**config.mk**
```make
export PLATFORM = ihp-sg13g2
export DESIGN_NAME = corefifo_rd_ptr_ctrl_flat
export DESIGN_NICKNAME = d
export VERILOG_FILES = /design/src/rtl/corefifo_rd_ptr_ctrl_if.sv /design/src/rtl/corefifo_rd_ptr_ctrl.sv /design/src/flat_wrapper.sv
export SDC_FILE = /design/constraint.sdc
export NUM_CORES = 1
export LEC_CHECK = 0
export ABC_AREA = 1
export BUFFER_PORTS_ARGS = -buffer_cell sg13g2_buf_2
export CORE_UTILIZATION = 35
export CTS_CLUSTER_SIZE = 5
export DETAILED_ROUTE_END_ITERATION = 12
export PLACE_DENSITY_LB_ADDON = 0.08
export RECOVER_POWER = 25
export SLEW_MARGIN = 15
export SYNTH_ARGS = -nofsm -noshare
export SYNTH_HDL_FRONTEND = slang
export SYNTH_SLANG_ARGS = --single-unit
```
**constraint.sdc**
```tcl
create_clock -name i_clk -period 1.35 [get_ports i_clk]
set_clock_uncertainty 0.15 [all_clocks]
set_input_delay 0.0675 -clock i_clk [delete_from_list [all_inputs] [get_ports i_clk]]
set_output_delay 0.0675 -clock i_clk [all_outputs]
set_load 0.005 [all_outputs]
```
**src/rtl/corefifo_rd_ptr_ctrl_if.sv**
```systemverilog
// Read-side bus of the dual-clock FIFO: consumer request, synchronized write
// pointer, RAM read port and status flags.
interface corefifo_rd_ptr_ctrl_if #(
    parameter int ADDRWIDTH = 3
);
    logic                 re;
    logic [ADDRWIDTH:0]   wptr_gray_sync;
    logic [ADDRWIDTH-1:0] raddr;
    logic                 mem_re;
    logic [ADDRWIDTH:0]   rptr_gray;
    logic                 empty;
    logic                 aempty;
    logic [ADDRWIDTH:0]   rd_count;
    logic                 dvld;
    logic                 underflow;
    logic                 ptr_err;

    modport slave (
        input  re, wptr_gray_sync,
        output raddr, mem_re, rptr_gray, empty, aempty, rd_count, dvld,
               underflow, ptr_err
    );

    modport master (
        output re, wptr_gray_sync,
        input  raddr, mem_re, rptr_gray, empty, aempty, rd_count, dvld,
               underflow, ptr_err
    );
endinterface

```
**src/rtl/corefifo_rd_ptr_ctrl.sv**
```systemverilog
// Read-side pointer/flag controller of the dual-clock FIFO (read clock domain).
// Define COREFIFO_RD_FWFT_EN for the first-word-fall-through output sequencer.
//
// state      | meaning (FWFT build only)
// S_EMPTY    | no word at output, fetch as soon as RAM is non-empty
// S_PREFETCH | RAM read issued, word lands at output next edge
// S_VALID    | word at output (dvld=1), refetch on re without bubble
module corefifo_rd_ptr_ctrl #(
    parameter int ADDRWIDTH = 3,
    parameter int AE_LEVEL  = 1
) (
    input  logic                  i_clk,
    input  logic                  i_reset,
    corefifo_rd_ptr_ctrl_if.slave bus
);
    localparam int PW = ADDRWIDTH + 1;
    localparam logic [PW-1:0] DEPTH = {1'b1, {ADDRWIDTH{1'b0}}};
    localparam logic [PW-1:0] AE    = AE_LEVEL[PW-1:0];

    logic [PW-1:0] r_rbin;
    logic [PW-1:0] r_rptr_gray;
    logic          r_empty;
    logic          r_aempty;
    logic [PW-1:0] r_rd_count;
    logic          r_underflow;
    logic          r_ptr_err;

    logic [PW-1:0] w_wbin;
    logic [PW-1:0] w_rbin_next;
    logic [PW-1:0] w_rnext_gray;
    logic [PW-1:0] w_diff;
    logic          w_mem_re;
    logic          w_dvld;
    logic          w_empty_out;
    logic          w_uflow;

    always_comb begin
        w_wbin         = '0;
        w_wbin[PW-1]   = bus.wptr_gray_sync[PW-1];
        for (int i = PW - 1; i > 0; i--)
            w_wbin[i-1] = w_wbin[i] ^ bus.wptr_gray_sync[i-1];
    end

    assign w_rbin_next  = r_rbin + {{ADDRWIDTH{1'b0}}, w_mem_re};
    assign w_rnext_gray = w_rbin_next ^ (w_rbin_next >> 1);
    assign w_diff       = w_wbin - w_rbin_next;

    // Flags use rbin_next so the last read and empty land on the same edge.
    always_ff @(posedge i_clk or posedge i_reset) begin
        if (i_reset) begin
            r_rbin      <= '0;
            r_rptr_gray <= '0;
            r_empty     <= 1'b1;
            r_aempty    <= 1'b1;
            r_rd_count  <= '0;
            r_underflow <= 1'b0;
            r_ptr_err   <= 1'b0;
        end else begin
            r_rbin      <= w_rbin_next;
            r_rptr_gray <= w_rnext_gray;
            r_empty     <= (w_rnext_gray == bus.wptr_gray_sync);
            r_aempty    <= (w_diff <= AE);
            r_rd_count  <= w_diff;
            r_underflow <= w_uflow;
            r_ptr_err   <= r_ptr_err | (w_diff > DEPTH);
        end
    end

`ifdef COREFIFO_RD_FWFT_EN
    typedef enum logic [1:0] {S_EMPTY, S_PREFETCH, S_VALID} state_t;
    state_t r_state, w_state_next;

    always_ff @(posedge i_clk or posedge i_reset) begin
        if (i_reset) r_state <= S_EMPTY;
        else         r_state <= w_state_next;
    end

    always_comb begin
        w_state_next = r_state;
        w_mem_re     = 1'b0;
        case (r_state)
            S_EMPTY: begin
                if (!r_empty) begin
                    w_mem_re     = 1'b1;
                    w_state_next = S_PREFETCH;
                end
            end
            S_PREFETCH: w_state_next = S_VALID;
            S_VALID: begin
                if (bus.re && !r_empty) w_mem_re = 1'b1;
                else if (bus.re)        w_state_next = S_EMPTY;
            end
            default: w_state_next = S_EMPTY;
        endcase
    end

    assign w_dvld      = (r_state == S_VALID);
    assign w_empty_out = ~w_dvld;
    assign w_uflow     = bus.re & ~w_dvld;
`else
    logic r_dvld;

    assign w_mem_re = bus.re & ~r_empty;

    always_ff @(posedge i_clk or posedge i_reset) begin
        if (i_reset) r_dvld <= 1'b0;
        else         r_dvld <= w_mem_re;
    end

    assign w_dvld      = r_dvld;
    assign w_empty_out = r_empty;
    assign w_uflow     = bus.re & r_empty;
`endif

    assign bus.raddr     = r_rbin[ADDRWIDTH-1:0];
    assign bus.mem_re    = w_mem_re;
    assign bus.rptr_gray = r_rptr_gray;
    assign bus.empty     = w_empty_out;
    assign bus.aempty    = r_aempty;
    assign bus.rd_count  = r_rd_count;
    assign bus.dvld      = w_dvld;
    assign bus.underflow = r_underflow;
    assign bus.ptr_err   = r_ptr_err;
endmodule

```
**src/flat_wrapper.sv**
```systemverilog
// flat-port wrapper written by rule: the top's interface ports become plain ports
module corefifo_rd_ptr_ctrl_flat 
#(
    parameter int ADDRWIDTH = 3,
    parameter int AE_LEVEL  = 1
)
  (i_clk, i_reset, bus_re, bus_wptr_gray_sync, bus_raddr, bus_mem_re, bus_rptr_gray, bus_empty, bus_aempty, bus_rd_count, bus_dvld, bus_underflow, bus_ptr_err);
  corefifo_rd_ptr_ctrl_if #(.ADDRWIDTH(ADDRWIDTH)) bus_i ();
  input  logic i_clk;
  input  logic i_reset;
  input wire logic [$bits(bus_i.re)-1:0] bus_re;
  input wire logic [$bits(bus_i.wptr_gray_sync)-1:0] bus_wptr_gray_sync;
  output wire logic [$bits(bus_i.raddr)-1:0] bus_raddr;
  output wire logic [$bits(bus_i.mem_re)-1:0] bus_mem_re;
  output wire logic [$bits(bus_i.rptr_gray)-1:0] bus_rptr_gray;
  output wire logic [$bits(bus_i.empty)-1:0] bus_empty;
  output wire logic [$bits(bus_i.aempty)-1:0] bus_aempty;
  output wire logic [$bits(bus_i.rd_count)-1:0] bus_rd_count;
  output wire logic [$bits(bus_i.dvld)-1:0] bus_dvld;
  output wire logic [$bits(bus_i.underflow)-1:0] bus_underflow;
  output wire logic [$bits(bus_i.ptr_err)-1:0] bus_ptr_err;
  assign bus_i.re = bus_re;
  assign bus_i.wptr_gray_sync = bus_wptr_gray_sync;
  assign bus_raddr = bus_i.raddr;
  assign bus_mem_re = bus_i.mem_re;
  assign bus_rptr_gray = bus_i.rptr_gray;
  assign bus_empty = bus_i.empty;
  assign bus_aempty = bus_i.aempty;
  assign bus_rd_count = bus_i.rd_count;
  assign bus_dvld = bus_i.dvld;
  assign bus_underflow = bus_i.underflow;
  assign bus_ptr_err = bus_i.ptr_err;
  corefifo_rd_ptr_ctrl #(.ADDRWIDTH(ADDRWIDTH), .AE_LEVEL(AE_LEVEL)) u_core (.i_clk(i_clk), .i_reset(i_reset), .bus(bus_i));
endmodule
```
-- After elaboration in Yosys (flattened, before gate mapping)
Index checks and enable logic that the tools add are counted.
- add/subtract/negate cells: 2
- order comparisons: 2
- equality and inequality tests: 1
- bitwise operators: 8
- operator list (cell ; number):
    4-bit by 1-bit adder with 4-bit output ; 1
    4-bit == test ; 1
    4-bit > comparator (second input constant) ; 1
    4-bit by 1-bit <= comparator with 1-bit output (second input constant) ; 1
    4-bit subtractor ; 1
    4-bit by 3-bit bitwise XOR with 4-bit output ; 1
    1-bit bitwise XOR ; 3
    1-bit bitwise AND ; 2
    1-bit NOT ; 1
    1-bit bitwise OR ; 1
- bits in registers: 17
- input port bits: 7
- output and inout bits: 17
- word-level logic and storage cells: 21

-- Depth between registers and ports, before layout
Gate-level depths: netlist of run 1.
- depth in word-level cells: 6
- depth in mapped cells: 13

-- Worst setup path before layout of run 1
Ideal clock, no wire load.
- kind: reg2reg
- from: register u_core.r_empty, in the netlist u_core.bus.empty
- to: register u_core.r_aempty, in the netlist u_core.bus.aempty
- setup time: 0.119 ns
- arrival: 0.982 ns
- data required time: 1.081 ns
- setup slack: 0.098 ns
- cell stages (with the launch flop): 11
- clock period less this slack: 1.252 ns
- cells stage by stage: dfrbpq_1 nand2_2 o21ai_1 nand2_2 xnor2_1 nand2_1 nand2_2 nand2_1 nand3_1 nand2_2 nand2_2
- longest elaborated chain between the ends: 5
- ends and longest elaborated chain (item ; line ; source):
    start: declaration ; corefifo_rd_ptr_ctrl.sv:22 ; logic r_empty;
    start signal: assignment ; corefifo_rd_ptr_ctrl.sv:61 ; r_empty <= (w_rnext_gray == bus.wptr_gray_sync);
    1-bit NOT ; corefifo_rd_ptr_ctrl.sv:103 ; assign w_mem_re = bus.re & ~r_empty;
    1-bit bitwise AND ; corefifo_rd_ptr_ctrl.sv:103 ;
    4-bit by 1-bit adder with 4-bit output ; corefifo_rd_ptr_ctrl.sv:44 ; assign w_rbin_next = r_rbin + {{ADDRWIDTH{1'b0}}, w_mem_re};
    4-bit subtractor ; corefifo_rd_ptr_ctrl.sv:46 ; assign w_diff = w_wbin - w_rbin_next;
    4-bit by 1-bit <= comparator with 1-bit output ; corefifo_rd_ptr_ctrl.sv:62 ; r_aempty <= (w_diff <= AE);
    end signal: assignment ; corefifo_rd_ptr_ctrl.sv:62 ;
    end: declaration ; corefifo_rd_ptr_ctrl.sv:23 ; logic r_aempty;
No other way between the ends.

-- Final worst setup path of run 1
Ends and elaborated chain as after synthesis.

==> flow_metrics.py, run 1 <==
metrics = {
    "run_status": {
        "status": "finished, final reports clean",
    },
    "critical_path": {
        "crit_type": "register to register",
        "required_ns": 1.27,
        "cp-end-kind": "register",
        "rrSetupSlack_ns": 0.02,
        "start_kind": "register",
        "worstPathArrival_ns": 1.25,
        "crit_fanout": 3,
    },
    "flow_run": {
        "drv_cap": 0,
    },
    "synth": {
        "ys_seq_area_frac": 0.556,
        "yosysTopAreaCellShare": 0.556,
        "syn_area_per_cell_um2": 16.8,
        "synth_top_area_cell": "dfrbpq_1",
        "synth_flop_cell": "dfrbpq_1",
        "synth_nets": 91,
        "synthesis.area_mm2": 0.00141,
        "synth_area_leaders": "dfrbpq_1 (56%), nand2_2 (9.3%), nand2_1 (6.2%)",
        "ys_warn_count": 1,
        "synth_commonest_cells": "dfrbpq_1 (16), inv_1 (14), nand2_1 (12), nand2_2 (12), nand3_1 (8)",
        "ys_types": 15,
        "yosysMostFrequentCell": "dfrbpq_1",
        "postSynthCellCount": 84,
        "synth.ff_latch_count": 16,
    },
    "min_path": {
        "min_path_type": "primary input to asynchronous set/reset pin",
    },
    "cts": {
        "cts_root_buffer": "buf_2",
        "clk_pin_slew_ns": 0.05,
        "clock-sinks": 16,
        "cts.htree.levels": 2,
        "cts_buffer_depth": 2,
        "cts_buffers": 5,
        "cts_tree": "done",
        "clock_latency_ns": 0.18,
    },
    "sta": {
        "period_minus_slack_ns": 1.33,
        "setup_ws_ns": 0.0215,
        "worst_slew_pin_slew_ns": 0.174,
        "hold_violations": 0,
        "rsz0062_at_grt": "yes",
        "setup_violations": 0,
        "finalCritPeriodShare": 0.984,
        "fmax_mhz": 753,
        "slew_headroom": 0.931,
        "drv_fanout": 0,
        "maxSlewViolCount": 0,
        "whs_ns": 0.0327,
    },
    "floorplanning": {
        "initial_core_util": 0.371,
        "io_pins": 24,
        "taps": 0,
        "coreArea_mm2": 0.00380,
        "dieArea_mm2": 0.00970,
        "die_w_um": 98.5,
        "die_h_um": 98.5,
        "fp-row-count": 16,
    },
    "cells_and_area": {
        "drive_gt1_frac": 0.388,
        "antenna-diode-count": 0,
        "nets": 138,
        "synthToLayoutAreaGrowth_pct": 29.1,
        "final_util": 0.479,
    },
    "drt": {
        "vias": 613,
        "first_pass_iters": 4,
        "wirelength_mm": 2.35,
        "antenna_left": 0,
        "route.detailed.drc": 0,
        "drtIter0Drc": 18,
        "viasPerCell": 4.75,
        "post_drt_wl_per_cell_um": 18.2,
    },
    "place": {
        "dp_hpwl_mm": 1.90,
        "port_buffers": 23,
        "gp_congestion": 0.475,
        "dp_slack_ns": 0.0326,
    },
    "global_routing": {
        "track_usage": 0.0381,
        "grt_overflow": 0,
        "grt_first_pass_wirelength_mm": 3.72,
        "grt_max_degree": 7,
        "grt_pass1_vias": 630,
        "antenna_found_initial": 0,
    },
    "pwr": {
        "power.leakage_nw": 130,
        "peakVddDrop_mv": 7.47,
        "power.total_mw": 1.99,
        "power_density_mw_per_mm2": 1090,
    },
}
-- kinds of logic after synthesis --
kind of cell,Yosys count,synth area share
AOI/OAI and AO/OA,2,0.0154
xor gates and xnor gates,10,0.103
buffers and inverters,17,0.0695
DFF,16,0.556
and+or+nand+nor,39,0.256
-- registers in the layout (all words and copies together), names as in the netlist --
name and cells:
u_core.bus.rd_count 4, u_core.r_rbin 4, u_core.bus.dvld 1, u_core.bus.ptr_err 1, u_core.bus.aempty 1, u_core.bus.rptr_gray 3
u_core.bus.underflow 1, u_core.bus.empty 1
-- metal layers --
layer   GRT usage  vias to the layer above  wire [um]
Metal1          -                      358          -
Metal2      0.103                      253       1310
Metal3     0.0554                        2       1030
Metal4          0                        0         13
Metal5          0                        -          0
-- area by class of cell --
cell class                      count  area, um2
Inverter                           17       98.0
Multi-Input combinational cell     51        543
Sequential cell                    16        784
Timing Repair Buffer               40        350
Clock buffer                        5       45.4
Fill cell                         253       1980
-- cells in the final DEF, fill, tap and decap left out, types with 2 or more instances in the layout --
cell type      count
nand2_2           16
nor2_2             2
buf_1             15
buf_2             28
inv_2              3
inv_1             14
dfrbpq_1          16
xor2_1             4
nand2_1            8
nand3_1            8
dlygate4sd3_1      2
nor2_1             2
xnor2_1            6
-- power breakdown --
part           switching [mW]  internal (mW)  total [mW]
clock network          0.0941         0.0729       0.167
logic                   0.421          0.412       0.832
registers              0.0599          0.929       0.989
-- stage by stage --
step / instances / cell area, um2 / setup TNS (ns)
4_1_cts: 123 / 1760 / 0
3_5_place_dp: 116 / 1680 / 0
6_report: 129 / 1820 / 0
3_3_place_gp: 116 / 1680 / 0
5_1_grt: 129 / 1820 / -0.264
2_1_floorplan: 84 / 1410 / 0
-- what timing repair did --
action                                 in CTS  in global routing
setup endpoints to repair                   0                  4
gates resized for setup                     0                  4
setup buffers                               0                  6
endpoints found under the hold margin       2                  0
hold buffers                                2                  0
-- worst paths after layout --
check / depth (start not counted) / startpoint / end
min in group i_clk: 5 / bus_re / u_core.bus.rptr_gray[0]
max in group asynchronous: 3 / i_reset / u_core.r_rbin[0]
hold / removal: 2 / i_reset / u_core.bus.ptr_err
hold reg to reg: 2 / u_core.bus.ptr_err / u_core.bus.ptr_err
setup / recovery: 11 / u_core.bus.empty / u_core.bus.aempty
setup reg to reg: 11 / u_core.bus.empty / u_core.bus.aempty
-- worst max-delay path, stage by stage (launching register included) --
cell and delay [ns]:
dfrbpq_1 0.19, nand2_2 0.08, nor2_2 0.10, nand3_1 0.13, nand2_2 0.06, xnor2_1 0.13
buf_1 0.11, nand2_2 0.07, nand2_2 0.04, nand2_2 0.05, nand2_2 0.06, nand2_2 0.05
Note: power is estimated with default switching activity, not from simulation.
==> inputs of run 2 (changes only) <==
--- a/config.mk
+++ b/config.mk
@@ -5,7 +5,6 @@
 export SDC_FILE = /design/constraint.sdc
 export NUM_CORES = 1
 export LEC_CHECK = 0
-export ABC_AREA = 1
 export BUFFER_PORTS_ARGS = -buffer_cell sg13g2_buf_2
 export CORE_UTILIZATION = 35
 export CTS_CLUSTER_SIZE = 5
==> flow_metrics.py, run 2 <==
metrics = {
    "run_status": {
        "status": "finished, violations left",
        "violations": "negative setup slack",
    },
    "cells_and_area": {
        "nets": 173,
        "synthToLayoutAreaGrowth_pct": 33.9,
        "final_cell_mix": "buf_1 (42), buf_2 (15), dfrbpq_1 (13), xnor2_1 (12), nor2_1 (9)",
        "drive_gt1_frac": 0.241,
        "antenna-diode-count": 0,
        "layout.cells.non_filler": 166,
        "mostFrequentLayoutCell": "buf_1",
    },
    "place": {
        "dp_hpwl_mm": 2.46,
        "placedCellCount": 142,
        "port_buffers": 23,
        "gp_congestion": 0.470,
    },
    "floorplanning": {
        "fp-row-count": 18,
        "coreArea_mm2": 0.00477,
        "io_pins": 24,
        "dieArea_mm2": 0.0111,
        "initial_core_util": 0.363,
        "die_h_um": 105,
        "taps": 0,
        "die_w_um": 105,
    },
    "drt": {
        "drtIter0Drc": 44,
        "post_drt_wl_per_cell_um": 19.4,
        "wirelength_metal2_mm": 1.72,
        "metal3_length_mm": 1.43,
        "viasPerCell": 5.20,
        "antenna_left": 0,
        "first_pass_iters": 4,
        "wl_metal4_um": 75,
        "vias": 864,
        "wirelength_mm": 3.23,
        "route.detailed.drc": 0,
    },
    "pwr": {
        "power.leakage_nw": 162,
        "peakVddDrop_mv": 5.77,
        "power_density_mw_per_mm2": 1110,
        "switching_share": 0.309,
        "p_sw_mw": 0.796,
        "power.total_mw": 2.57,
        "clkPwrFrac": 0.103,
        "pwr-share-comb": 0.499,
        "p_seq_frac": 0.397,
        "p_int_mw": 1.78,
    },
    "synth": {
        "synthesis.area_mm2": 0.00173,
        "ys_warn_count": 1,
        "synth_nets": 111,
        "syn_area_per_cell_um2": 16.7,
        "ys_seq_area_frac": 0.452,
        "yosysTopAreaCellShare": 0.452,
        "synth_commonest_cells": "dfrbpq_1 (16), xnor2_1 (12), nor2_1 (10)",
        "postSynthCellCount": 104,
        "synth.ff_latch_count": 16,
        "synth_top_area_cell": "dfrbpq_1",
        "synth_area_leaders": "dfrbpq_1 (45%), xnor2_1 (10%), nor2_1 (4.2%)",
        "synth_flop_cell": "dfrbpq_1",
        "yosysMostFrequentCell": "dfrbpq_1",
        "ys_types": 27,
    },
    "sta": {
        "period_minus_slack_ns": 1.42,
        "fmax_mhz": 704,
        "rsz0062_at_grt": "yes",
        "drv_fanout": 0,
        "finalCritPeriodShare": 1.05,
        "slew_headroom": 0.899,
        "worst_slew_pin_slew_ns": 0.253,
        "setup_ws_ns": -0.0698,
        "setup_violations": 3,
        "hold_violations": 0,
        "maxSlewViolCount": 0,
    },
    "critical_path": {
        "crit_type": "register to register",
        "crit_fanout": 4,
        "required_ns": 1.25,
        "cp-end-kind": "register",
        "start_kind": "register",
        "worstPathArrival_ns": 1.32,
    },
    "cts": {
        "cts.htree.levels": 2,
        "clk_pin_slew_ns": 0.04,
        "clock-sinks": 16,
        "clock_latency_ns": 0.18,
        "cts_root_buffer": "buf_4",
        "cts_tree": "done",
        "cts_buffers": 5,
        "cts_buffer_depth": 2,
    },
    "flow_run": {
        "drv_cap": 0,
    },
    "min_path": {
        "min_path_type": "primary input to register",
    },
    "global_routing": {
        "grt_pass1_vias": 867,
        "grt_max_degree": 9,
        "grt_overflow": 0,
        "grt_first_pass_wirelength_mm": 5.17,
        "antenna_found_initial": 0,
        "track_usage": 0.0438,
    },
}
[run 2: changes by cell type after synthesis, moves of 7 or more]
cell and change:
inv_1 -7, nand2_1 -9, nand2_2 -11, nor2_1 +8
[run 2: critical path, stage by stage, from the launching register on]
cell and delay (ns):
dfrbpq_2 0.20, and4_2 0.21, xnor2_1 0.15, inv_2 0.07
and2_2 0.10, a221oi_1 0.18, a21oi_2 0.07, a221oi_1 0.15
[run 2: logic make-up after synthesis]
| family | Yosys count | synth area share |
|---|---|---|
| flops | 16 | 0.452 |
| xor+xnor | 17 | 0.142 |
| mux | 4 | 0.0440 |
| simple gates | 35 | 0.182 |
| compound gates | 19 | 0.117 |
| buf+inv | 13 | 0.0618 |
[run 2: layout make-up]
type	instances	area, um2
clock buffer	7	87.1
fill	307	2450
sequential	16	789
inverter	9	52.6
multi-input combinational	75	885
timing repair buffer	59	506
[run 2: worst paths after layout]
path	startpoint	end	slack (ns)	cells after the start
min in group asynchronous	i_reset	u_core.bus.rptr_gray[1]	0.35	3
worst min-delay path	bus_re	u_core.bus.dvld	0.01	4
worst max-delay path	u_core.r_rbin[1]	u_core.bus.ptr_err	-0.07	7
worst max register to register	u_core.r_rbin[1]	u_core.bus.ptr_err	-0.07	7
max in group asynchronous	i_reset	u_core.bus.rd_count[1]	0.40	4
worst min register to register	u_core.r_rbin[3]	u_core.bus.rptr_gray[2]	0.15	1
[run 2: power by group through the flow]
stage	sequential [mW]	clock [mW]	combinational, mW
after floorplan	1.02	0	0.729
after global placement	1.03	0	1.09
after detailed placement	1.03	0	1.09
after CTS	1.02	0.271	1.16
after global routing	1.04	0.291	1.43
final	1.02	0.265	1.28
[run 2: layer usage]
metal,part of all wire,vias up,global-route usage
Metal5,0,-,0
Metal4,0.023,0,0
Metal3,0.44,16,0.0742
Metal2,0.53,363,0.104
Metal1,-,485,-
[run 2: what timing repair did]
action	in CTS	in global routing
setup buffers	8	9
hold buffers	2	0
endpoints found under the hold margin	3	0
setup endpoints to repair	4	5
resized for setup	2	13
pin swaps	3	13
[run 2: through the flow]
| step | TNS (ns) | worst slack [ns] | utilization | cell area, um2 | hold slack [ns] |
|---|---|---|---|---|---|
| after CTS | -0.0317 | -0.0188 | 0.465 | 2220 | 0.00666 |
| after global routing | -0.583 | -0.148 | 0.487 | 2320 | 0.0174 |
| after detailed placement | -0.108 | -0.0415 | 0.426 | 2030 | 0.0984 |
| final | -0.134 | -0.0698 | 0.487 | 2320 | 0.0132 |
| after global placement | -0.0962 | -0.0456 | 0.426 | 2030 | 0.104 |
| after floorplan | -0.00849 | -0.00849 | - | 1740 | 0.00763 |
==> inputs of run 3 (changes only) <==
--- a/config.mk
+++ b/config.mk
@@ -11,6 +11,7 @@
 export DETAILED_ROUTE_END_ITERATION = 12
 export PLACE_DENSITY_LB_ADDON = 0.08
 export RECOVER_POWER = 25
+export SKIP_LAST_GASP = 1
 export SLEW_MARGIN = 15
 export SYNTH_ARGS = -nofsm -noshare
 export SYNTH_HDL_FRONTEND = slang
==> flow_metrics.py, run 3 (synthesis results as in run 2) <==
metrics = {
    "critical_path": {
        "crit_fanout": 4,
        "required_ns": 1.25,
        "reg2reg_to": "u_core.bus.ptr_err",
        "cpMaxStageDelayCell": "and4_2",
        "path_cells": "and4_2 > xnor2_1 > inv_2 > and2_2 > a221oi_1 > a21oi_2 > a221oi_1",
        "rrSetupSlack_ns": -0.07,
        "cp-end-kind": "register",
        "timing.rr.start": "u_core.r_rbin[1]",
        "crit_type": "register to register",
        "worstPathArrival_ns": 1.32,
        "critPathMostFrequentCell": "a221oi_1",
        "cp_slowest_stage_delay_ns": 0.21,
        "ff2ff_path_depth": 7,
        "start_kind": "register",
    },
    "floorplanning": {
        "fp-row-count": 18,
        "dieArea_mm2": 0.0111,
        "io_pins": 24,
        "taps": 0,
        "initial_core_util": 0.363,
        "die_w_um": 105,
        "coreArea_mm2": 0.00477,
        "die_h_um": 105,
    },
    "sta": {
        "finalCritPeriodShare": 1.05,
        "maxSlewViolCount": 0,
        "fmax_mhz": 704,
        "slew_headroom": 0.899,
        "rsz0062_at_grt": "yes",
        "period_minus_slack_ns": 1.42,
        "setup_violations": 3,
        "worst_slew_pin_slew_ns": 0.253,
        "hold_violations": 0,
        "fin_tns_setup_ns": -0.132,
        "setup_ws_ns": -0.0698,
        "drv_fanout": 0,
    },
    "global_routing": {
        "antenna_found_initial": 0,
        "track_usage": 0.0435,
        "grt_first_pass_wirelength_mm": 5.13,
        "grt_max_degree": 9,
        "grt_pass1_vias": 859,
        "grt_overflow": 0,
    },
    "place": {
        "dp_slack_ns": -0.0415,
        "dp_hpwl_mm": 2.46,
        "port_buffers": 23,
        "gp_congestion": 0.470,
    },
    "cells_and_area": {
        "antenna-diode-count": 0,
        "final_cell_mix": "buf_1 (42), buf_2 (15), dfrbpq_1 (13), xnor2_1 (12), nor2_1 (9)",
        "drive_gt1_frac": 0.241,
        "synthToLayoutAreaGrowth_pct": 33.9,
        "fill_cells": 306,
        "nets": 173,
        "mostFrequentLayoutCell": "buf_1",
    },
    "drt": {
        "route.detailed.drc": 0,
        "first_pass_iters": 4,
        "viasPerCell": 5.20,
        "drtIter0Drc": 49,
        "post_drt_wl_per_cell_um": 19.3,
        "wl_metal4_um": 52,
        "vias": 863,
        "metal3_length_mm": 1.44,
        "wirelength_mm": 3.21,
        "wirelength_metal2_mm": 1.72,
        "antenna_left": 0,
    },
    "run_status": {
        "status": "finished, violations left",
        "violations": "negative setup slack",
    },
    "flow_run": {
        "drv_cap": 0,
    },
    "cts": {
        "cts_tree": "done",
        "cts_buffers": 5,
        "cts_root_buffer": "buf_4",
        "cts_buffer_depth": 2,
        "clock_latency_ns": 0.18,
        "clock-sinks": 16,
        "cts.htree.levels": 2,
        "clk_pin_slew_ns": 0.04,
    },
    "min_path": {
        "hold_end": "u_core.bus.dvld",
        "holdPathStages": 4,
        "hp-start": "bus_re",
        "min_path_type": "primary input to register",
    },
    "pwr": {
        "peakVddDrop_mv": 5.77,
        "power.total_mw": 2.57,
        "power.leakage_nw": 162,
        "power_density_mw_per_mm2": 1110,
    },
}
-- run 3: cell counts in the layout (fill, tap and decap cells not counted) --
No cell type changed its count.
-- run 3: metal layers --
layer	track usage	vias to the layer above	share of wire
Metal1	-	485	-
Metal2	0.103	366	0.54
Metal3	0.0742	12	0.45
Metal4	0	0	0.016
Metal5	0	-	0
-- run 3: stage by stage --
stage                     hold slack (ns)   util  instance area [um2]  std cells
after global routing               0.0174  0.487                 2320        166
final                              0.0122  0.487                 2320        166
after global placement              0.104  0.426                 2030        142
after CTS                         0.00666  0.463                 2210        159
after detailed placement           0.0984  0.426                 2030        142
after floorplan                   0.00763      -                 1740        104
-- run 3: worst max-delay path: cells and delay by family, from the launching register on --
kind	cells	cell delay [ns]
compound gates	3	0.40
flops	1	0.20
buf+inv	1	0.07
simple gates	2	0.31
xor+xnor	1	0.15
-- run 3: worst max path at each step --
stage / start / to / cells after the start
2_1_floorplan: u_core.r_rbin[0] / u_core.bus.ptr_err / 8
6_report: u_core.r_rbin[1] / u_core.bus.ptr_err / 7
5_1_grt: u_core.bus.empty / u_core.bus.ptr_err / 7
3_3_place_gp: u_core.bus.empty / u_core.bus.empty / 6
3_5_place_dp: u_core.bus.empty / u_core.bus.aempty / 7
4_1_cts: u_core.r_rbin[0] / u_core.bus.aempty / 7
-- run 3: cell type report --
cell class | count | area [um2] | share of cell area
multi-input combinational | 75 | 885 | 0.382
sequential | 16 | 789 | 0.340
timing repair buffer | 59 | 506 | 0.218
clock buffer | 7 | 87.1 | 0.0375
inverter | 9 | 52.6 | 0.0227
-- run 3: timing repair --
item,CTS,global route
setup buffers,8,9
setup endpoints to repair,4,5
resized for setup,1,14
pin swaps,3,13
endpoints found under the hold margin,3,0
hold buffers,2,0
-- run 3: power by group --
group	total, mW	internal (mW)	switching, mW
Combinational	1.28	0.675	0.606
Clock	0.264	0.152	0.112
Sequential	1.02	0.948	0.0738
Total	2.57	1.78	0.792
